This design was run with a modified .lib file in place of the original IHP SG13G2 PDK's. Gate delays, capacitances and power were changed (see the excerpt below), so these are not the results of the original IHP SG13G2. The PDK's .lef, .gds and wire RC files are unchanged.

`config.mk`:
```
export PLATFORM = ihp-sg13g2
export DESIGN_NAME = arbitro_salida_rr_flat
export DESIGN_NICKNAME = d
export VERILOG_FILES = /design/src/rtl/arbitro_salida_rr_if.sv /design/src/rtl/arbitro_salida_rr.sv /design/src/flat_wrapper.sv
export SDC_FILE = /design/constraint.sdc
export NUM_CORES = 1
export LEC_CHECK = 0
export BUFFER_PORTS_ARGS = -buffer_cell sg13g2_buf_2
export CORE_MARGIN = 17
export CORE_UTILIZATION = 48
export DETAILED_ROUTE_END_ITERATION = 10
export GPL_ROUTABILITY_DRIVEN = 0
export LIB_FILES = /design/modified/sg13g2_stdcell_typ_1p20V_25C.lib
export PLACE_DENSITY = 0.77
export RECOVER_POWER = 100
export REMOVE_ABC_BUFFERS = 1
export SETUP_SLACK_MARGIN = 0.15
export SYNTH_ARGS = -nofsm -noshare
export SYNTH_HDL_FRONTEND = slang
export SYNTH_SLANG_ARGS = --single-unit
```
`constraint.sdc`:
```
create_clock -name clk -period 1.04 [get_ports clk]
set_clock_uncertainty 0.05 [all_clocks]
set_input_delay 0.052 -clock clk [delete_from_list [all_inputs] [get_ports clk]]
set_output_delay 0.052 -clock clk [all_outputs]
set_load 0.02 [all_outputs]
```
`src/rtl/arbitro_salida_rr_if.sv`:
```
// Handshake bundle between the output round-robin arbiter, the four class FIFOs
// and the four destination FIFOs.
interface arbitro_salida_rr_if #(
    parameter int DATA_W = 6,
    parameter int CNT_W  = 5
);
    logic [3:0]          fifo_empty;
    logic [4*DATA_W-1:0] fifo_data;
    logic [3:0]          out_almost_full;
    logic [1:0]          cnt_sel;
    logic [3:0]          pop;
    logic [3:0]          push;
    logic [DATA_W-1:0]   data_out;
    logic [CNT_W-1:0]    cnt_out;
    logic                idle;

    modport slave (
        input  fifo_empty,
        input  fifo_data,
        input  out_almost_full,
        input  cnt_sel,
        output pop,
        output push,
        output data_out,
        output cnt_out,
        output idle
    );

    modport master (
        output fifo_empty,
        output fifo_data,
        output out_almost_full,
        output cnt_sel,
        input  pop,
        input  push,
        input  data_out,
        input  cnt_out,
        input  idle
    );
endinterface

```
`src/rtl/arbitro_salida_rr.sv`:
```
// Output-side arbiter: round-robin pops of four class FIFOs, steering by the word's
// destination field into four destination FIFOs, with per-destination word counters.
//
// state     | meaning
// ----------+------------------------------------------------------------
// ST_RESET  | reset_L asserted, everything held at reset values
// ST_INIT   | one settling cycle after reset release, no traffic
// ST_IDLE   | no class FIFO has data and nothing is in flight
// ST_ACTIVE | granting pops round-robin and draining the pipeline
module arbitro_salida_rr #(
    parameter int DATA_W = 6,
    parameter int CNT_W  = 5
) (
    input logic               clk,
    input logic               reset_L,
    arbitro_salida_rr_if.slave bus
);

    typedef enum logic [1:0] {
        ST_RESET  = 2'd0,
        ST_INIT   = 2'd1,
        ST_IDLE   = 2'd2,
        ST_ACTIVE = 2'd3
    } state_t;

    state_t             r_state;
    state_t             w_state_nxt;

    logic [1:0]         r_rr_ptr;
    logic               r_s1_valid;
    logic [1:0]         r_s1_idx;
    logic               r_out_valid;
    logic [3:0]         r_push;
    logic [DATA_W-1:0]  r_data_out;
    logic [CNT_W-1:0]   r_count [4];

    logic               w_grant;
    logic [1:0]         w_grant_idx;
    logic [3:0]         w_pop;
    logic               w_stall;
    logic               w_all_empty;
    logic               w_pipe_empty;
    logic [DATA_W-1:0]  w_cap_word;
    logic [1:0]         w_cap_dest;
    logic [1:0]         w_out_dest;

    assign w_stall      = |bus.out_almost_full;
    assign w_all_empty  = &bus.fifo_empty;
    assign w_pipe_empty = !r_s1_valid && !r_out_valid;

    // Scan offsets from high to low so the nearest non-empty channel after rr_ptr wins.
    always_comb begin
        logic [1:0] idx;
        w_grant     = 1'b0;
        w_grant_idx = r_rr_ptr;
        idx         = r_rr_ptr;
        for (int j = 3; j >= 0; j--) begin
            idx = r_rr_ptr + 2'(j);
            if (!bus.fifo_empty[idx]) begin
                w_grant     = 1'b1;
                w_grant_idx = idx;
            end
        end
    end

    always_ff @(posedge clk or negedge reset_L) begin
        if (!reset_L) begin
            r_state <= ST_RESET;
        end else begin
            r_state <= w_state_nxt;
        end
    end

    always_comb begin
        w_state_nxt = r_state;
        unique case (r_state)
            ST_RESET:  w_state_nxt = ST_INIT;
            ST_INIT:   w_state_nxt = ST_IDLE;
            ST_IDLE: begin
                if (!w_all_empty) begin
                    w_state_nxt = ST_ACTIVE;
                end
            end
            ST_ACTIVE: begin
                if (w_all_empty && w_pipe_empty) begin
                    w_state_nxt = ST_IDLE;
                end
            end
            default:   w_state_nxt = ST_RESET;
        endcase
    end

    // Any almost_full stalls every channel; words already popped still drain.
    always_comb begin
        w_pop = 4'b0000;
        if (r_state == ST_ACTIVE && !w_stall && w_grant) begin
            w_pop[w_grant_idx] = 1'b1;
        end
    end

    assign w_cap_word = bus.fifo_data[int'(r_s1_idx)*DATA_W +: DATA_W];
    assign w_cap_dest = w_cap_word[DATA_W-1:DATA_W-2];
    assign w_out_dest = r_data_out[DATA_W-1:DATA_W-2];

    always_ff @(posedge clk or negedge reset_L) begin
        if (!reset_L) begin
            r_rr_ptr    <= 2'd0;
            r_s1_valid  <= 1'b0;
            r_s1_idx    <= 2'd0;
            r_out_valid <= 1'b0;
            r_push      <= 4'b0000;
            r_data_out  <= '0;
        end else begin
            r_s1_valid <= |w_pop;
            if (|w_pop) begin
                r_s1_idx <= w_grant_idx;
                r_rr_ptr <= w_grant_idx + 2'd1;
            end
            // The class FIFO presents the popped word one cycle after the pop.
            r_out_valid <= r_s1_valid;
            if (r_s1_valid) begin
                r_push     <= 4'b0001 << w_cap_dest;
                r_data_out <= w_cap_word;
            end else begin
                r_push <= 4'b0000;
            end
        end
    end

    // Counters advance on the cycle after push, so a same-cycle read sees the old value.
    always_ff @(posedge clk or negedge reset_L) begin
        if (!reset_L) begin
            for (int i = 0; i < 4; i++) begin
                r_count[i] <= '0;
            end
        end else if (r_out_valid) begin
            r_count[w_out_dest] <= r_count[w_out_dest] + CNT_W'(1);
        end
    end

    assign bus.pop      = w_pop;
    assign bus.push     = r_push;
    assign bus.data_out = r_data_out;
    assign bus.cnt_out  = r_count[bus.cnt_sel];
    assign bus.idle     = (r_state == ST_IDLE);

endmodule

```
`src/flat_wrapper.sv`:
```
// flat-port wrapper written by rule: the top's interface ports become plain ports
module arbitro_salida_rr_flat 
#(
    parameter int DATA_W = 6,
    parameter int CNT_W  = 5
)
  (clk, reset_L, bus_fifo_empty, bus_fifo_data, bus_out_almost_full, bus_cnt_sel, bus_pop, bus_push, bus_data_out, bus_cnt_out, bus_idle);
  arbitro_salida_rr_if #(.DATA_W(DATA_W), .CNT_W(CNT_W)) bus_i ();
  input logic clk;
  input logic reset_L;
  input wire logic [$bits(bus_i.fifo_empty)-1:0] bus_fifo_empty;
  input wire logic [$bits(bus_i.fifo_data)-1:0] bus_fifo_data;
  input wire logic [$bits(bus_i.out_almost_full)-1:0] bus_out_almost_full;
  input wire logic [$bits(bus_i.cnt_sel)-1:0] bus_cnt_sel;
  output wire logic [$bits(bus_i.pop)-1:0] bus_pop;
  output wire logic [$bits(bus_i.push)-1:0] bus_push;
  output wire logic [$bits(bus_i.data_out)-1:0] bus_data_out;
  output wire logic [$bits(bus_i.cnt_out)-1:0] bus_cnt_out;
  output wire logic [$bits(bus_i.idle)-1:0] bus_idle;
  assign bus_i.fifo_empty = bus_fifo_empty;
  assign bus_i.fifo_data = bus_fifo_data;
  assign bus_i.out_almost_full = bus_out_almost_full;
  assign bus_i.cnt_sel = bus_cnt_sel;
  assign bus_pop = bus_i.pop;
  assign bus_push = bus_i.push;
  assign bus_data_out = bus_i.data_out;
  assign bus_cnt_out = bus_i.cnt_out;
  assign bus_idle = bus_i.idle;
  arbitro_salida_rr #(.DATA_W(DATA_W), .CNT_W(CNT_W)) u_core (.clk(clk), .reset_L(reset_L), .bus(bus_i));
endmodule
```
`ihp-sg13g2_excerpts/config.mk`:
```
# Excerpt of ihp-sg13g2/config.mk
# A value set with ?= is a default, which the design's own settings replace.
export DONT_USE_CELLS += \
sg13g2_lgcp_1 \
sg13g2_sighold \
sg13g2_slgcp_1 \
sg13g2_dfrbp_2
export IO_PLACER_V ?= Metal2
export IO_PLACER_H ?= Metal3
export CORE_MARGIN ?= 17.5
export PLACE_DENSITY ?= 0.65
export MIN_ROUTING_LAYER    ?= Metal2
export MAX_ROUTING_LAYER    ?= Metal5
```
`ihp-sg13g2_excerpts/tech.lef`:
```
# Excerpt of ihp-sg13g2/lef/sg13g2_tech.lef
LAYER Metal2
  TYPE ROUTING ;
  DIRECTION VERTICAL ;
  PITCH 0.48 ;
  WIDTH 0.20 ;
END Metal2
LAYER Metal3
  TYPE ROUTING ;
  DIRECTION HORIZONTAL ;
  PITCH 0.42 ;
  WIDTH 0.20 ;
END Metal3
LAYER Metal4
  TYPE ROUTING ;
  DIRECTION VERTICAL ;
  PITCH 0.48 ;
  WIDTH 0.20 ;
END Metal4
LAYER Metal5
  TYPE ROUTING ;
  DIRECTION HORIZONTAL ;
  PITCH 0.42 ;
  WIDTH 0.20 ;
END Metal5
# Excerpt of ihp-sg13g2/lef/sg13g2_stdcell.lef
SITE CoreSite
  CLASS CORE ;
  SIZE 0.48 BY 3.78 ;
END CoreSite
```
`ihp-sg13g2_excerpts/setRC.tcl`:
```
# Excerpt of ihp-sg13g2/setRC.tcl
# kohm/um and pF/um, for estimates until the routed wires are extracted.
set_layer_rc -layer Metal2 -resistance 2.53519E-03 -capacitance 1.69121E-04
set_layer_rc -layer Metal3 -resistance 1.54329E-03 -capacitance 1.82832E-04
set_layer_rc -layer Metal4 -resistance 6.31424E-04 -capacitance 1.66454E-04
set_layer_rc -layer Metal5 -resistance 6.84051E-04 -capacitance 8.57431E-05
set_wire_rc -signal -resistance 2.07259E-03 -capacitance 1.73072E-04
set_wire_rc -clock -resistance 2.48603E-03 -capacitance 1.44812E-04
```
`ihp-sg13g2_excerpts/modified/cells.lib`:
```
/* modified .lib (not the original values) */
/* An excerpt, not the whole library; the values are the modified ones that the flow read. It holds,
   for a selection of cell families, the type with the most instances after synthesis of the first
   run. Some cells of the worst setup path after layout of the first run are included. Some of that
   path's arcs have their delay table, with only the index points near the path's slews and loads.
   Of an arc's conditions, only those that set its delay on the path are kept. The other tables are
   samples, cut to their first index points. Other cells, attributes and tables are omitted. */
/* /design/modified/sg13g2_stdcell_typ_1p20V_25C.lib (modified) */
library (sg13g2_stdcell_typ_1p20V_25C) {
  delay_model : table_lookup;
  capacitive_load_unit (1,pf);
  leakage_power_unit : "1pW";
  time_unit : "1ns";
  voltage_unit : "1V";
  input_threshold_pct_fall : 50;
  input_threshold_pct_rise : 50;
  nom_voltage : 1.2;
  output_threshold_pct_fall : 50;
  output_threshold_pct_rise : 50;
  slew_lower_threshold_pct_fall : 20;
  slew_lower_threshold_pct_rise : 20;
  slew_upper_threshold_pct_fall : 80;
  slew_upper_threshold_pct_rise : 80;
  power_lut_template (POWER_7x7ds1) {
    variable_1 : input_transition_time;
    variable_2 : total_output_net_capacitance;
  }
  lu_table_template (TIMING_DELAY_7x7ds1) {
    variable_1 : input_net_transition;
    variable_2 : total_output_net_capacitance;
  }
  power_lut_template (passive_POWER_7x1ds1) {
    variable_1 : input_transition_time;
  }
  cell (sg13g2_a21oi_1) {
    area : 9.072;
    cell_leakage_power : 75.5548;
    pin (Y) {
      direction : "output";
      function : "!((A1*A2)+B1)";
      max_capacitance : 0.3;
    }
    pin (A1) {
      direction : "input";
      capacitance : 0.00241114;
    }
    pin (A2) {
      direction : "input";
      capacitance : 0.00243959;
    }
    pin (B1) {
      direction : "input";
      capacitance : 0.00230263;
    }
  }
  cell (sg13g2_a221oi_1) {
    area : 14.5152;
    pin (Y) {
      direction : "output";
      function : "!((A1*A2)+(B1*B2)+C1)";
      max_capacitance : 0.3;
      timing () {
        related_pin : "C1";
        timing_sense : negative_unate;
        timing_type : combinational;
        when : "(!A1 * !A2 * B1 * !B2)";
        cell_rise (TIMING_DELAY_7x7ds1) {
          index_1 ("0.0186, 0.0966");
          index_2 ("0.001, 0.0234");
          values ( \
            "0.0815194, 0.305366", \
            "0.119573, 0.348641" \
          );
        }
      }
    }
    pin (A1) {
      direction : "input";
      capacitance : 0.00237324;
    }
    pin (A2) {
      direction : "input";
      capacitance : 0.00240198;
    }
    pin (B1) {
      direction : "input";
      capacitance : 0.00233962;
    }
    pin (B2) {
      direction : "input";
      capacitance : 0.00241647;
    }
    pin (C1) {
      direction : "input";
      capacitance : 0.00228472;
    }
  }
  cell (sg13g2_and3_1) {
    area : 12.7008;
    cell_leakage_power : 102.663;
    pin (X) {
      direction : "output";
      function : "(A*B*C)";
      max_capacitance : 0.3;
      timing () {
        related_pin : "A";
        timing_sense : positive_unate;
        timing_type : combinational;
        cell_rise (TIMING_DELAY_7x7ds1) {
          index_1 ("0.0186, 0.0966, 0.174");
          index_2 ("0.001, 0.0234, 0.039");
          values ( \
            "0.0890014, 0.163853, 0.207376", \
            "0.120483, 0.19584, 0.239648", \
            "0.143401, 0.220277, 0.264107" \
          );
        }
      }
    }
    pin (A) {
      direction : "input";
      capacitance : 0.00258643;
    }
    pin (B) {
      direction : "input";
      capacitance : 0.0025647;
    }
    pin (C) {
      direction : "input";
      capacitance : 0.00257293;
    }
  }
  cell (sg13g2_buf_1) {
    area : 7.2576;
    cell_leakage_power : 87.1504;
    pin (X) {
      direction : "output";
      function : "A";
      max_capacitance : 0.3;
      timing () {
        related_pin : "A";
        timing_sense : positive_unate;
        timing_type : combinational;
        cell_rise (TIMING_DELAY_7x7ds1) {
          index_1 ("0.0186, 0.0966, 0.174, 0.3294, 0.6408");
          index_2 ("0.001, 0.0234, 0.039");
          values ( \
            "0.0586471, 0.136072, 0.187491", \
            "0.0979097, 0.176089, 0.227592", \
            "0.12247, 0.201519, 0.252925", \
            "0.156831, 0.239191, 0.290499", \
            "0.203026, 0.293829, 0.344698" \
          );
        }
      }
    }
    pin (A) {
      direction : "input";
      capacitance : 0.00174281;
    }
  }
  cell (sg13g2_buf_2) {
    area : 9.072;
    pin (X) {
      direction : "output";
      function : "A";
      max_capacitance : 0.6;
      timing () {
        related_pin : "A";
        timing_sense : positive_unate;
        timing_type : combinational;
        cell_rise (TIMING_DELAY_7x7ds1) {
          index_1 ("0.0186, 0.0966, 0.174");
          index_2 ("0.001, 0.0468");
          values ( \
            "0.0661606, 0.148918", \
            "0.11034, 0.194373", \
            "0.138925, 0.224706" \
          );
        }
      }
    }
    pin (A) {
      direction : "input";
      capacitance : 0.00201683;
    }
  }
  cell (sg13g2_dfrbpq_1) {
    area : 48.9888;
    cell_leakage_power : 265.468;
    pin (Q) {
      direction : "output";
      function : "IQ";
      max_capacitance : 0.3;
    }
    pin (CLK) {
      direction : "input";
      capacitance : 0.00204956;
      internal_power () {
        rise_power (passive_POWER_7x1ds1) {
          index_1 ("0.0186, 0.0966");
          values ( \
            "0.0122619, 0.0118332" \
          );
        }
      }
    }
    pin (D) {
      direction : "input";
      capacitance : 0.00105052;
    }
    pin (RESET_B) {
      direction : "input";
      capacitance : 0.00376413;
    }
    ff (IQ,IQN) {
      clear : "RESET_B'";
      clocked_on : "CLK";
      next_state : "D";
    }
  }
  cell (sg13g2_dfrbpq_2) {
    area : 50.8032;
    pin (Q) {
      direction : "output";
      function : "IQ";
      max_capacitance : 0.6;
      timing () {
        related_pin : "CLK";
        timing_sense : non_unate;
        timing_type : rising_edge;
        cell_rise (TIMING_DELAY_7x7ds1) {
          index_1 ("0.0186, 0.0966");
          index_2 ("0.001, 0.0468");
          values ( \
            "0.137333, 0.196181", \
            "0.168123, 0.226964" \
          );
        }
      }
    }
    pin (CLK) {
      direction : "input";
      capacitance : 0.0020565;
    }
    pin (D) {
      direction : "input";
      capacitance : 0.00105323;
    }
    pin (RESET_B) {
      direction : "input";
      capacitance : 0.00379673;
    }
    ff (IQ,IQN) {
      clear : "RESET_B'";
      clocked_on : "CLK";
      next_state : "D";
    }
  }
  cell (sg13g2_inv_1) {
    area : 5.4432;
    cell_leakage_power : 44.7323;
    pin (Y) {
      direction : "output";
      function : "!(A)";
      max_capacitance : 0.3;
      timing () {
        related_pin : "A";
        timing_sense : negative_unate;
        timing_type : combinational;
        cell_rise (TIMING_DELAY_7x7ds1) {
          index_1 ("0.0186, 0.0966, 0.174");
          index_2 ("0.001, 0.0234");
          values ( \
            "0.0152179, 0.0628237", \
            "0.0294767, 0.0942605", \
            "0.0365999, 0.119162" \
          );
        }
      }
    }
    pin (A) {
      direction : "input";
      capacitance : 0.00272408;
    }
  }
  cell (sg13g2_mux4_1) {
    area : 38.1024;
    cell_leakage_power : 302.234;
    pin (X) {
      direction : "output";
      function : "(A0*(!S0*!S1))+(A1*(S0*!S1))+(A2*(!S0*S1))+(A3*(S0*S1))";
      max_capacitance : 0.3;
      timing () {
        related_pin : "A0";
        timing_sense : positive_unate;
        timing_type : combinational;
        cell_rise (TIMING_DELAY_7x7ds1) {
          index_1 ("0.0186, 0.0966, 0.174");
          index_2 ("0.001, 0.0234, 0.039");
          values ( \
            "0.122369, 0.193286, 0.233306", \
            "0.151697, 0.222734, 0.26277", \
            "0.176223, 0.248104, 0.288158" \
          );
        }
      }
      internal_power () {
        related_pin : "S1";
        rise_power (POWER_7x7ds1) {
          index_1 ("0.0186, 0.0966");
          index_2 ("0.001, 0.0234, 0.039");
          values ( \
            "0.0122702, 0.0127639, 0.0128393", \
            "0.0127543, 0.0133522, 0.0133915" \
          );
        }
      }
    }
    pin (A0) {
      direction : "input";
      capacitance : 0.00283805;
    }
    pin (A1) {
      direction : "input";
      capacitance : 0.00281493;
    }
    pin (A2) {
      direction : "input";
      capacitance : 0.00283667;
    }
    pin (A3) {
      direction : "input";
      capacitance : 0.00289967;
    }
    pin (S0) {
      direction : "input";
      capacitance : 0.00841376;
    }
    pin (S1) {
      direction : "input";
      capacitance : 0.00511841;
    }
  }
  cell (sg13g2_nand2_1) {
    area : 7.2576;
    cell_leakage_power : 51.1847;
    pin (Y) {
      direction : "output";
      function : "!(A*B)";
      max_capacitance : 0.3;
      timing () {
        related_pin : "A";
        timing_sense : negative_unate;
        timing_type : combinational;
        cell_rise (TIMING_DELAY_7x7ds1) {
          index_1 ("0.0186, 0.0966");
          index_2 ("0.001, 0.0234, 0.039");
          values ( \
            "0.0172657, 0.0660138, 0.098873", \
            "0.0332163, 0.0984299, 0.132461" \
          );
        }
      }
    }
    pin (A) {
      direction : "input";
      capacitance : 0.00230874;
    }
    pin (B) {
      direction : "input";
      capacitance : 0.0023825;
    }
  }
  cell (sg13g2_nor2_1) {
    area : 7.2576;
    cell_leakage_power : 50.5833;
    pin (Y) {
      direction : "output";
      function : "!(A+B)";
      max_capacitance : 0.3;
      timing () {
        related_pin : "A";
        timing_sense : negative_unate;
        timing_type : combinational;
        cell_rise (TIMING_DELAY_7x7ds1) {
          index_1 ("0.0186, 0.0966");
          index_2 ("0.001, 0.0234, 0.039");
          values ( \
            "0.0453037, 0.18675, 0.283712", \
            "0.0708594, 0.220363, 0.317651" \
          );
        }
      }
    }
    pin (A) {
      direction : "input";
      capacitance : 0.00237173;
    }
    pin (B) {
      direction : "input";
      capacitance : 0.00227687;
    }
  }
  cell (sg13g2_o21ai_1) {
    area : 9.072;
    cell_leakage_power : 65.8528;
    pin (Y) {
      direction : "output";
      function : "!((A1+A2)*B1)";
      max_capacitance : 0.3;
      timing () {
        related_pin : "A2";
        timing_sense : negative_unate;
        timing_type : combinational;
        cell_fall (TIMING_DELAY_7x7ds1) {
          index_1 ("0.0186, 0.0966");
          index_2 ("0.001, 0.0234, 0.039");
          values ( \
            "0.0416817, 0.141693, 0.209732", \
            "0.0663195, 0.178865, 0.247782" \
          );
        }
      }
    }
    pin (A1) {
      direction : "input";
      capacitance : 0.0034727;
    }
    pin (A2) {
      direction : "input";
      capacitance : 0.00344082;
    }
    pin (B1) {
      direction : "input";
      capacitance : 0.00330592;
    }
  }
  cell (sg13g2_or2_1) {
    area : 9.072;
    cell_leakage_power : 60.8944;
    pin (X) {
      direction : "output";
      function : "(A+B)";
      max_capacitance : 0.3;
      timing () {
        related_pin : "A";
        timing_sense : positive_unate;
        timing_type : combinational;
        cell_rise (TIMING_DELAY_7x7ds1) {
          index_1 ("0.0186, 0.0966, 0.174");
          index_2 ("0.001, 0.0234, 0.039");
          values ( \
            "0.0648217, 0.140692, 0.19064", \
            "0.10756, 0.184032, 0.234041", \
            "0.135122, 0.212594, 0.262555" \
          );
        }
      }
    }
    pin (A) {
      direction : "input";
      capacitance : 0.00172812;
    }
    pin (B) {
      direction : "input";
      capacitance : 0.00160798;
    }
  }
  cell (sg13g2_xnor2_1) {
    area : 14.5152;
    cell_leakage_power : 138.285;
    pin (Y) {
      direction : "output";
      function : "!(A^B)";
      max_capacitance : 0.3;
      internal_power () {
        related_pin : "B";
        rise_power (POWER_7x7ds1) {
          index_1 ("0.0186, 0.0966");
          index_2 ("0.001, 0.0234");
          values ( \
            "0.0131252, 0.0130706", \
            "0.0125688, 0.0128289" \
          );
        }
      }
    }
    pin (A) {
      direction : "input";
      capacitance : 0.00387904;
    }
    pin (B) {
      direction : "input";
      capacitance : 0.00351093;
    }
  }
  cell (sg13g2_xor2_1) {
    area : 14.5152;
    pin (X) {
      direction : "output";
      function : "(A^B)";
      max_capacitance : 0.3;
      timing () {
        related_pin : "B";
        timing_sense : positive_unate;
        timing_type : combinational;
        when : "!A";
        cell_rise (TIMING_DELAY_7x7ds1) {
          index_1 ("0.0186, 0.0966");
          index_2 ("0.001, 0.0234");
          values ( \
            "0.0898306, 0.244016", \
            "0.127411, 0.284203" \
          );
        }
      }
    }
    pin (A) {
      direction : "input";
      capacitance : 0.00396424;
    }
    pin (B) {
      direction : "input";
      capacitance : 0.00354357;
    }
  }
}
```
Results with the modified .lib:
### Cells and area after synthesis of the first run, for the excerpt's cell types

Cells by type:

| cell | count | area (um2) |
|---|---|---|
| dfrbpq_1 | 38 | 1861.6 |
| mux4_1 | 15 | 571.5 |
| o21ai_1 | 13 | 117.9 |
| nand2_1 | 12 | 87.1 |
| xnor2_1 | 9 | 130.6 |
| inv_1 | 8 | 43.5 |
| nor2_1 | 7 | 50.8 |
| xor2_1 | 6 | 87.1 |
| buf_1 | 6 | 43.5 |
| and3_1 | 4 | 50.8 |
| a21oi_1 | 4 | 36.3 |
| buf_2 | 3 | 27.2 |
| or2_1 | 2 | 18.1 |
| a221oi_1 | 1 | 14.5 |
| other types (12) | 32 | 395.5 |
| all cells | 160 | 3536.3 |

### Cell delays on the worst setup path of the routed design of the first run

With extracted wires. A load is pins plus wire; the timer also models wire resistance, so a delay can differ from the table's value at that load.

| launch | value |
|---|---|
| path type | reg2reg |
| clock arrival at the launching flip-flop | 0.2526 ns |

Arc by arc:

| cell | timing arc | transitions | input wire delay (ns) | input transition (ns) | fanout | output load (pF) | cell delay (ns) | arrival at the output (ns) |
|---|---|---|---|---|---|---|---|---|
| dfrbpq_2 | CLK -> Q | rise -> rise | 0.0000 | 0.0451 | 4 | 0.0160 | 0.1670 | 0.4195 |
| buf_2 | A -> X | rise -> rise | 0.0002 | 0.0373 | 2 | 0.0071 | 0.0878 | 0.5076 |
| or2_1 | A -> X | rise -> rise | 0.0001 | 0.0317 | 1 | 0.0076 | 0.0945 | 0.6021 |
| a21oi_2 | A1 -> Y | rise -> fall | 0.0001 | 0.0466 | 1 | 0.0046 | 0.0724 | 0.6747 |
| a221oi_1 | C1 -> Y | fall -> rise | 0.0001 | 0.0510 | 2 | 0.0072 | 0.1603 | 0.8351 |
| buf_1 | A -> X | rise -> rise | 0.0001 | 0.2083 | 2 | 0.0066 | 0.1501 | 0.9852 |
| buf_1 | A -> X | rise -> rise | 0.0000 | 0.0498 | 1 | 0.0048 | 0.0874 | 1.0727 |
| buf_2 | A -> X | rise -> rise | 0.0001 | 0.0353 | 1 | 0.0066 | 0.0857 | 1.1585 |
| buf_2 | A -> X | rise -> rise | 0.0001 | 0.0305 | 1 | 0.0063 | 0.0825 | 1.2410 |
| xor2_1 | B -> X | rise -> rise | 0.0001 | 0.0297 | 1 | 0.0063 | 0.1314 | 1.3726 |
| o21ai_1 | A2 -> Y | rise -> fall | 0.0001 | 0.0937 | 1 | 0.0026 | 0.0734 | 1.4460 |

| end of the path | value |
|---|---|
| arrival time | 1.4460 ns |
| data required time | 1.1466 ns |
| path slack | -0.2995 ns |

Results with the modified .lib:
==> flow_summary.yaml, run 1 <==
outcome:
  status: "finished, violations left"
  violations: "negative hold slack, negative setup slack"
clocking:
  cts-root-buf: "sg13g2_buf_4"
  max-clock-path-buffers: 2
  htree_levels: 3
  clkLatencyLatePin_ps: 250
  number_of_buffers_created_by_cts: 9
  cts_tree: "done"
  cts.clk_slew.worst_paths_ps: 50
  ctsHoldBuffers: 1
  clock_sink_count: 38
critical_path:
  worstSetupPathType: "reg2reg"
  critical_path_arrival_ps: 1450
  crit_path_cell_trace: "buf_2, or2_1, a21oi_2, a221oi_1, buf_1, buf_1, buf_2, buf_2, xor2_1, o21ai_1"
  crit_required_ps: 1150
  cpPeakStageDelay_ps: 170
  cp_slowest_cell: "sg13g2_dfrbpq_2"
  path_max_fanout: 4
  critPathCaptureType: "flop"
  cp-start-kind: "flop"
  critPathMostFrequentCell: "sg13g2_buf_2"
  crit_family: "buffers and inverters"
  worst-path-buf-inv: 5
power:
  power_switching_mw: 1.00
  power.internal_mw: 4.17
  cellPowerDensity_nw_per_um2: 1150
  power_leakage_nw: 92.3
  clkPwrFrac_pct: 12.6
  combinational_share_of_power_pct: 30.4
  switching_fraction_pct: 19.4
  p_seq_share_pct: 57.1
  vdd_ir_drop_max_uv: 8610
sta:
  min_period_over_period_pct: 129
  highest_achievable_clock_rate_ghz: 0.747
  finalWorstSetupSlack_ps: -299
  grt_setup_unrepaired: "true"
  timing.hold.ws_ps: -40.6
  timing.final.setup_violations: 7
  maxSlewViolCount: 0
  fanout_violations: 0
  final_period_minus_worst_setup_slack_ps: 1340
  tightest_slew_ps: 251
  finalHoldViolations: 1
  max-slew-margin-rel_pct: 90.0
yosys:
  synth.cell_area_um2: 3540
  synth_comb_area_leader: "multiplexers"
  synthTopCellsByCount: "38 x sg13g2_dfrbpq_1, 15 x sg13g2_mux4_1, 13 x sg13g2_o21ai_1, 12 x sg13g2_nand2_1, 9 x sg13g2_xnor2_1"
  synthMuxAreaShare_pct: 20.3
  synthDominantCellAreaShare_pct: 52.6
  yosys_warnings: 1
  synth.lib_cells_used.distinct: 26
  post-synth-top-count-cell: "sg13g2_dfrbpq_1"
  average_size_of_a_mapped_cell_um2: 22.1
  synth_simple_gate_area_share_pct: 11.5
  synth_compound_gate_area_share_pct: 5.49
  synthTopCellsByArea: "sg13g2_dfrbpq_1 53%, sg13g2_mux4_1 16%, sg13g2_mux2_1 4.1%"
  synthesis_stage_register_bit_count: 38
  synthXorXnorAreaFrac_pct: 6.16
  ys_dominant_reg_cell: "sg13g2_dfrbpq_1"
  seq_area_frac_synth_pct: 52.6
  synth_top_area_cell: "sg13g2_dfrbpq_1"
  synth_cells: 160
global_route:
  grt_start_max_net_pins: 9
  grt_util_metal2_pct: 16.3
  grt_use_metal4_pct: 0
  antenna_found_initial: 0
  global_route_wire_length_before_repair_mm: 10.3
  first_global_vias: 1597
  gr-usage-all-layers_pct: 6.71
  global_route.peak_usage_layer: "Metal2"
  groute.layer.metal3.usage_pct: 11.2
  globalRouteOverflowTotal: 0
placed_design:
  placed_area_um2: 4090
  port-buffer-count: 55
  dp_cells: 225
  hpwlAfterDp_mm: 4.91
drt:
  route.vias.total: 1523
  drc: 0
  dr.pass1.iters: 4
  wirelength_routed_mm: 6.78
  wire_per_inst_um: 26.8
  antenna_left: 0
  detail_route.iter0.violations: 76
  routed_via_density: 6.02
die:
  num_io_pins: 56
  core_um2: 7110
  standard_cell_rows: 22
  die-height_um: 120
  start_util_pct: 49.8
  die_x_um: 120
  die_area_um2: 14400
  tapcell.inserted: 0
cells_and_area:
  final_layout_size_suffix_gt1_share_pct: 30.0
  final_cell_area_um2: 4500
  nets: 289
  fin_cells: 253
  num_antenna_cells: 0
  syn2layout_area_growth_pct: 27.3
  fill_cells: 351
run:
  drv_cap: 0
hold_path:
  hold_class: "in2reg"
==> power groups by stage <==
stage / Clock [mW] / Sequential [mW] / Combinational [mW]
final: 0.650 / 2.95 / 1.57
after global routing: 0.723 / 2.98 / 1.67
after CTS: 0.666 / 2.94 / 1.46
after detailed placement: 0 / 2.96 / 1.38
after global placement: 0 / 2.95 / 1.36
after floorplan: 0 / 2.97 / 0.963
==> kinds of logic (layout without fill, tap and decap cells) <==
logic type             count (synthesis)  count (layout)
buffers and inverters                 18             111
flip-flops                            38              38
AND/OR/NAND/NOR                       46              46
AO/OA/AOI/OAI                         20              20
XOR/XNOR                              15              15
multiplexers                          23              23
==> layout make-up <==
cell class                 instances  area, um^2  share of cell area (%)
clock buffer                      11         149                    3.30
multi-input combinational        104        1570                    34.9
inverter                           8        45.4                    1.01
timing repair buffer              92         867                    19.3
sequential                        38        1870                    41.5
==> timing repair <==
item,4_1_cts,5_1_grt
pin swaps,10,8
gates resized for setup,16,25
setup buffers,11,5
hold endpoints to repair,3,1
endpoints found under the setup margin,27,30
==> cell usage in the layout (no fill, tap or decap), drive strengths merged, types with 2 or more instances in the layout <==
cell type	instances
inv	8
nand2	13
xor2	6
xnor2	9
o21ai	13
and3	4
nand3	4
a21o	2
nand4	2
and2	4
nand2b	6
dfrbpq	38
mux4	15
mux2	8
nor2	7
buf	102
a21oi	4
or2	2
==> sequential cells by signal, indices dropped and copies added (netlist names) <==
register / flops
u_core.bus.push: 4
u_core.r_rr_ptr: 2
u_core.r_out_valid: 1
u_core.r_state: 2
u_core.bus.data_out: 6
u_core.r_s1_idx: 2
u_core.r_s1_valid: 1
u_core.r_count: 20
==> worst paths after layout <==
path / from / to / slack [ps] / cells after the start
setup / recovery: u_core.r_rr_ptr[1]$_DFFE_PN0P_ / u_core.r_rr_ptr[1]$_DFFE_PN0P_ / -300 / 10
hold reg to reg: u_core.r_s1_valid$_DFF_PN0_ / u_core.r_out_valid$_DFF_PN0_ / 180 / 0
max in group asynchronous: reset_L / u_core.r_count[16]$_DFFE_PN0P_ / 180 / 3
min in group asynchronous: reset_L / u_core.bus.data_out[4]$_DFFE_PN0P_ / 450 / 2
setup reg to reg: u_core.r_rr_ptr[1]$_DFFE_PN0P_ / u_core.r_rr_ptr[1]$_DFFE_PN0P_ / -300 / 10
hold / removal: bus_out_almost_full[1] / u_core.r_s1_valid$_DFF_PN0_ / -40 / 4
==> worst reg2reg max path, delay by kind of cell, from the launching register on <==
kind | cells | stage delay [ps]
AO/OA/AOI/OAI | 3 | 300
XOR/XNOR | 1 | 130
buffers and inverters | 5 | 500
flip-flops | 1 | 170
AND/OR/NAND/NOR | 1 | 90
==> metal layers <==
metal,vias up,wire (um)
Metal5,-,0
Metal4,0,187
Metal3,38,3140
Metal2,690,3450
Metal1,795,-
==> through the flow <==
stage	power (mW)	util [%]	worst slack, ps	hold slack (ps)	setup TNS, ps
2_1_floorplan	3.93	-	4.78	81.5	0
3_5_place_dp	4.34	57.5	-43.9	161	-95.6
5_1_grt	5.37	63.4	-403	-54.2	-2580
6_report	5.17	63.4	-299	-40.6	-1450
3_3_place_gp	4.31	57.5	16.4	159	0
4_1_cts	5.07	62.0	-245	-64.5	-1200
Note: power is estimated with default switching activity, not from simulation.
==> run 2, diff against run 1 <==
Settings changed: CORE_UTILIZATION 48 to 49, CTS_BUF_LIST set to sg13g2_buf_2, PLACE_DENSITY 0.77 to 0.79.
Results with the modified .lib:
==> run 2 against run 1 <==
Compared with the run above: cell count unchanged; worst hold slack got worse by 39 ps; first-iteration DRC count increased by 30%; setup slack improved by 48 ps; core utilization increased by 2.9 points; final area decreased by 1.2%; clock-buffer cell count unchanged; register-to-register slack improved by 140 ps; critical endpoint is now bus_pop[1]; the flow still finishes with violations (negative hold slack, negative setup slack); via count decreased by 1.9%.
==> flow_summary.yaml, run 2 (synthesis gave the netlist of run 1 again) <==
run:
  drv_cap: 0
die:
  num_io_pins: 56
  tapcell.inserted: 0
  standard_cell_rows: 21
  core_um2: 6710
  die_area_um2: 14100
  start_util_pct: 52.7
  die_x_um: 119
  die-height_um: 119
cells_and_area:
  top_register: "u_core.r_count"
  num_antenna_cells: 0
  syn2layout_area_growth_pct: 25.8
  final_layout_size_suffix_gt1_share_pct: 30.8
  largest_reg_flops: 20
  fill_cells: 313
  nets: 289
  layout.cells.most_common: "sg13g2_buf_2"
  layout_common_cells: "53 x sg13g2_buf_2, 42 x sg13g2_buf_1, 29 x sg13g2_dfrbpq_1"
  fin_cells: 253
critical_path:
  crit_required_ps: 940
  worstSetupPathType: "reg2out"
  cp_slowest_cell: "sg13g2_a221oi_1"
  cp-start-kind: "flop"
  critPathCaptureType: "output pin"
  critical_path_arrival_ps: 1190
  worst-path-buf-inv: 1
  path_max_fanout: 5
  crit_path_cell_trace: "nor2_2, a21o_1, a221oi_1, and2_2, and2_1, buf_8"
  cpPeakStageDelay_ps: 200
  crit_family: "compound AO/OA/AOI/OAI gates"
power:
  clkPwrFrac_pct: 9.6
  vdd_ir_drop_max_uv: 8320
  power_leakage_nw: 84.1
  power.internal_mw: 3.96
  p_seq_share_pct: 59.9
  combinational_share_of_power_pct: 30.5
  cellPowerDensity_nw_per_um2: 1100
  power_switching_uw: 951
  switching_fraction_pct: 19.4
sta:
  min_period_over_period_pct: 124
  finalHoldViolations: 1
  maxSlewViolCount: 0
  highest_achievable_clock_rate_ghz: 0.775
  timing.hold.ws_ps: -80.0
  timing.final.setup_violations: 9
  final_period_minus_worst_setup_slack_ps: 1290
  finalWorstSetupSlack_ps: -251
  fanout_violations: 0
  tightest_slew_ps: 266
  max-slew-margin-rel_pct: 89.4
  grt_setup_unrepaired: "true"
clocking:
  ctsHoldBuffers: 2
  max-clock-path-buffers: 2
  cts-root-buf: "sg13g2_buf_2"
  cts_tree: "done"
  clock_sink_count: 38
  htree_levels: 3
  cts.clk_slew.worst_paths_ps: 60
  number_of_buffers_created_by_cts: 9
  clkLatencyLatePin_ps: 280
global_route:
  groute.layer.metal3.usage_pct: 11.1
  global_route_wire_length_before_repair_mm: 10.6
  gr-usage-all-layers_pct: 6.88
  antenna_found_initial: 0
  grt_start_max_net_pins: 9
  grt_util_metal2_pct: 17.1
  grt_use_metal4_pct: 0
  first_global_vias: 1572
  global_route.peak_usage_layer: "Metal2"
  globalRouteOverflowTotal: 0
drt:
  drc: 0
  routed_via_density: 5.91
  route.vias.total: 1494
  wirelength_routed_mm: 6.77
  wire_per_inst_um: 26.8
  antenna_left: 0
  detail_route.iter0.violations: 99
  dr.pass1.iters: 4
placed_design:
  port-buffer-count: 55
  hpwlAfterDp_mm: 5.04
  dp_cells: 225
outcome:
  violations: "negative hold slack, negative setup slack"
  status: "finished, violations left"
hold_path:
  hold_class: "in2reg"
run 2: changes by cell type in the layout (fill, tap and decap cells not counted), moves of 2 or more:
cell,change
sg13g2_buf_2,+9
sg13g2_buf_4,-9
sg13g2_dfrbpq_1,-5
sg13g2_dfrbpq_2,+5
sg13g2_nor2_1,+2
sg13g2_nor2_2,-2
run 2: what timing repair did:
action	4_1_cts	5_1_grt
endpoints found under the setup margin	28	40
gates resized for setup	14	30
hold endpoints to repair	3	1
setup buffers	8	7
pin swaps	11	11
run 2: path summary, 6_finish.rpt:
path	cells after the start	slack (ps)	end	startpoint
setup / recovery	6	-250	bus_pop[1]	u_core.r_rr_ptr[1]$_DFFE_PN0P_
hold / removal	4	-80	u_core.r_s1_valid$_DFF_PN0_	bus_out_almost_full[1]
min in group asynchronous	2	430	u_core.r_s1_idx[0]$_DFFE_PN0P_	reset_L
max in group asynchronous	3	220	u_core.r_state[1]$_DFFE_PN0P_	reset_L
setup reg to reg	7	-160	u_core.r_rr_ptr[1]$_DFFE_PN0P_	u_core.r_rr_ptr[1]$_DFFE_PN0P_
hold reg to reg	0	170	u_core.r_out_valid$_DFF_PN0_	u_core.r_s1_valid$_DFF_PN0_
run 2: per-layer routing:
layer   up-vias  wire length [um]
Metal4        3               204
Metal3       36              3030
Metal5        -                 5
Metal1      796                 -
Metal2      659              3530
run 2: stage by stage:
stage | worst slack (ps) | setup TNS, ps | util [%] | instance area [um^2] | total power, mW
floorplan | 4.78 | 0 | - | 3440 | 3.93
global placement | 20.4 | 0 | 60.9 | 4090 | 4.31
detailed placement | -15.3 | -21.4 | 60.9 | 4090 | 4.34
CTS | -270 | -1150 | 64.6 | 4330 | 4.87
global route | -417 | -3080 | 66.3 | 4450 | 5.12
finish | -251 | -1240 | 66.3 | 4450 | 4.91
run 2: power groups by stage:
stage	registers (mW)	logic, mW	clock network (mW)
final	2.94	1.50	0.471
after global routing	2.98	1.60	0.543
after CTS	2.93	1.45	0.491
after detailed placement	2.96	1.39	0
after global placement	2.94	1.37	0
after floorplan	2.97	0.963	0
run 2: worst min-delay path, stage by stage:
cell and delay (ps):
sg13g2_buf_2 60, sg13g2_nor4_1 40, sg13g2_nand4_1 40, sg13g2_inv_1 30
run 2: cell type report:
type                       instances  area, um^2  area share [%]
clock buffer                      11        99.8            2.24
inverter                           8        49.0            1.10
multi-input combinational        104        1560            35.1
sequential                        38        1880            42.2
timing repair buffer              92         860            19.3
==> run 3, diff against run 2 <==
Settings changed: CORE_MARGIN 17 to 24, PLACE_DENSITY 0.79 to 0.91.
Results with the modified .lib:
==> run 3 against run 2 <==
Compared with the run above: the flow still finishes with violations (negative hold slack, negative setup slack); routed wire length rose by 15%; first-iteration DRC count rose by 6.1%; clock power rose by 2%.
==> flow_summary.yaml, run 3 (synthesis gave the netlist of run 1 again) <==
outcome:
  status: "finished, violations left"
  violations: "negative hold slack, negative setup slack"
sta:
  finalHoldViolations: 1
  max-slew-margin-rel_pct: 89.7
  fanout_violations: 0
  tightest_slew_ps: 258
  final_period_minus_worst_setup_slack_ps: 1420
  highest_achievable_clock_rate_ghz: 0.705
  grt_setup_unrepaired: "true"
  timing.hold.ws_ps: -69.3
  maxSlewViolCount: 0
  timing.final.setup_violations: 14
  finalWorstSetupSlack_ps: -378
  min_period_over_period_pct: 136
  tns_ps: -2160
critical_path:
  worstRegToRegCells: 10
  crit_path_cell_trace: "nor2_2, a21o_1, a221oi_1, buf_2, buf_2, nand2b_1, nor2_1, buf_2"
  worstSetupPathType: "reg2out"
  path_depth: 8
  critPathCaptureType: "output pin"
  cpPeakStageDelay_ps: 180
  cp-start-kind: "flop"
  crit_family: "buffers and inverters"
  path_max_fanout: 4
  cp_slowest_cell: "sg13g2_dfrbpq_2"
  critPathMostFrequentCell: "sg13g2_buf_2"
  critical_path_arrival_ps: 1320
  worst-path-buf-inv: 3
  crit_required_ps: 940
clocking:
  htree_levels: 3
  number_of_buffers_created_by_cts: 9
  clkLatencyLatePin_ps: 280
  cts-root-buf: "sg13g2_buf_2"
  clock_sink_count: 38
  max-clock-path-buffers: 2
  cts_tree: "done"
  cts.clk_slew.worst_paths_ps: 70
drt:
  antenna_left: 0
  routed_via_density: 5.81
  detail_route.iter0.violations: 105
  wirelength_routed_mm: 7.81
  route.vias.total: 1528
  metal4_wirelength_um: 231
  drc: 0
  dr.pass1.iters: 4
  metal3_wirelength_mm: 3.59
  metal2_length_mm: 3.99
  wire_per_inst_um: 29.7
die:
  die_x_um: 133
  die_area_um2: 17700
  start_util_pct: 52.7
  die-height_um: 133
  tapcell.inserted: 0
  core_um2: 6710
  standard_cell_rows: 21
  num_io_pins: 56
global_route:
  antenna_found_initial: 0
  first_global_vias: 1579
  grt_start_max_net_pins: 9
  global_route_wire_length_before_repair_mm: 10.9
  globalRouteOverflowTotal: 0
  gr-usage-all-layers_pct: 5.72
placed_design:
  port-buffer-count: 55
  hpwlAfterDp_mm: 5.56
  dp_cells: 223
power:
  vdd_ir_drop_max_uv: 3950
  power_leakage_nw: 83.5
  cellPowerDensity_nw_per_um2: 1120
cells_and_area:
  final_core_util_pct: 68.5
  layout.cells.most_common: "sg13g2_buf_2"
  top_register: "u_core.r_count"
  final_layout_size_suffix_gt1_share_pct: 31.9
  layout_common_cells: "51 x sg13g2_buf_2, 49 x sg13g2_buf_1, 24 x sg13g2_dfrbpq_1"
  fill_cells: 298
  nets: 299
  syn2layout_area_growth_pct: 29.9
  num_antenna_cells: 0
  fin_cells: 263
  largest_reg_flops: 20
run:
  drv_cap: 0
hold_path:
  hold_class: "in2reg"
  worstHoldPathCells: 4
[run 3: path summary, 6_finish.rpt]
| path | from | endpoint | slack, ps |
|---|---|---|---|
| min | bus_out_almost_full[1] | u_core.r_s1_valid$_DFF_PN0_ | -70 |
| min reg2reg | u_core.r_count[4]$_DFFE_PN0P_ | u_core.r_count[4]$_DFFE_PN0P_ | 190 |
| max reg2reg | u_core.r_rr_ptr[1]$_DFFE_PN0P_ | u_core.r_rr_ptr[1]$_DFFE_PN0P_ | -260 |
| max in group asynchronous | reset_L | u_core.bus.data_out[0]$_DFFE_PN0P_ | 670 |
| min in group asynchronous | reset_L | u_core.r_count[2]$_DFFE_PN0P_ | 120 |
| max | u_core.r_rr_ptr[1]$_DFFE_PN0P_ | bus_pop[0] | -380 |
[run 3: per-stage QoR]
stage,power (mW),setup slack (ps),instance area [um^2]
6_report,5.13,-378,4590
3_5_place_dp,4.33,-29.8,4070
4_1_cts,4.90,-288,4330
5_1_grt,5.32,-466,4590
3_3_place_gp,4.28,30.6,4070
2_1_floorplan,3.93,4.78,3440
[run 3: tightest hold or removal path, delay by kind of cell]
family	cells	cell delay [ps]
and+or+nand+nor	2	80
buffers and inverters	2	100
[run 3: power by group]
group / internal [mW] / switching, mW / total (mW)
combinational: 1.15 / 0.542 / 1.69
clock: 0.221 / 0.257 / 0.479
sequential: 2.72 / 0.236 / 2.96
[run 3: repair_timing]
item | CTS | global route
resized for setup | 14 | 34
pin swaps | 10 | 12
setup buffers | 11 | 14
hold buffers | 1 | 3
setup endpoints to repair | 28 | 35
hold endpoints to repair | 2 | 3
[run 3: final cells by class]
cell class                      instances  area [um^2]  area share [%]
Clock buffer                           11         99.8            2.17
Sequential cell                        38         1890            41.1
Multi-Input combinational cell        104         1570            34.1
Timing Repair Buffer                  102          996            21.7
Inverter                                8         43.5           0.948
[run 3: per-layer routing]
metal / GRT usage, % / up-vias / part of all wire [%]
Metal5: 0 / - / 0
Metal4: 0.209 / 0 / 3.0
Metal3: 10.0 / 41 / 46
Metal2: 13.0 / 666 / 51
Metal1: - / 821 / -
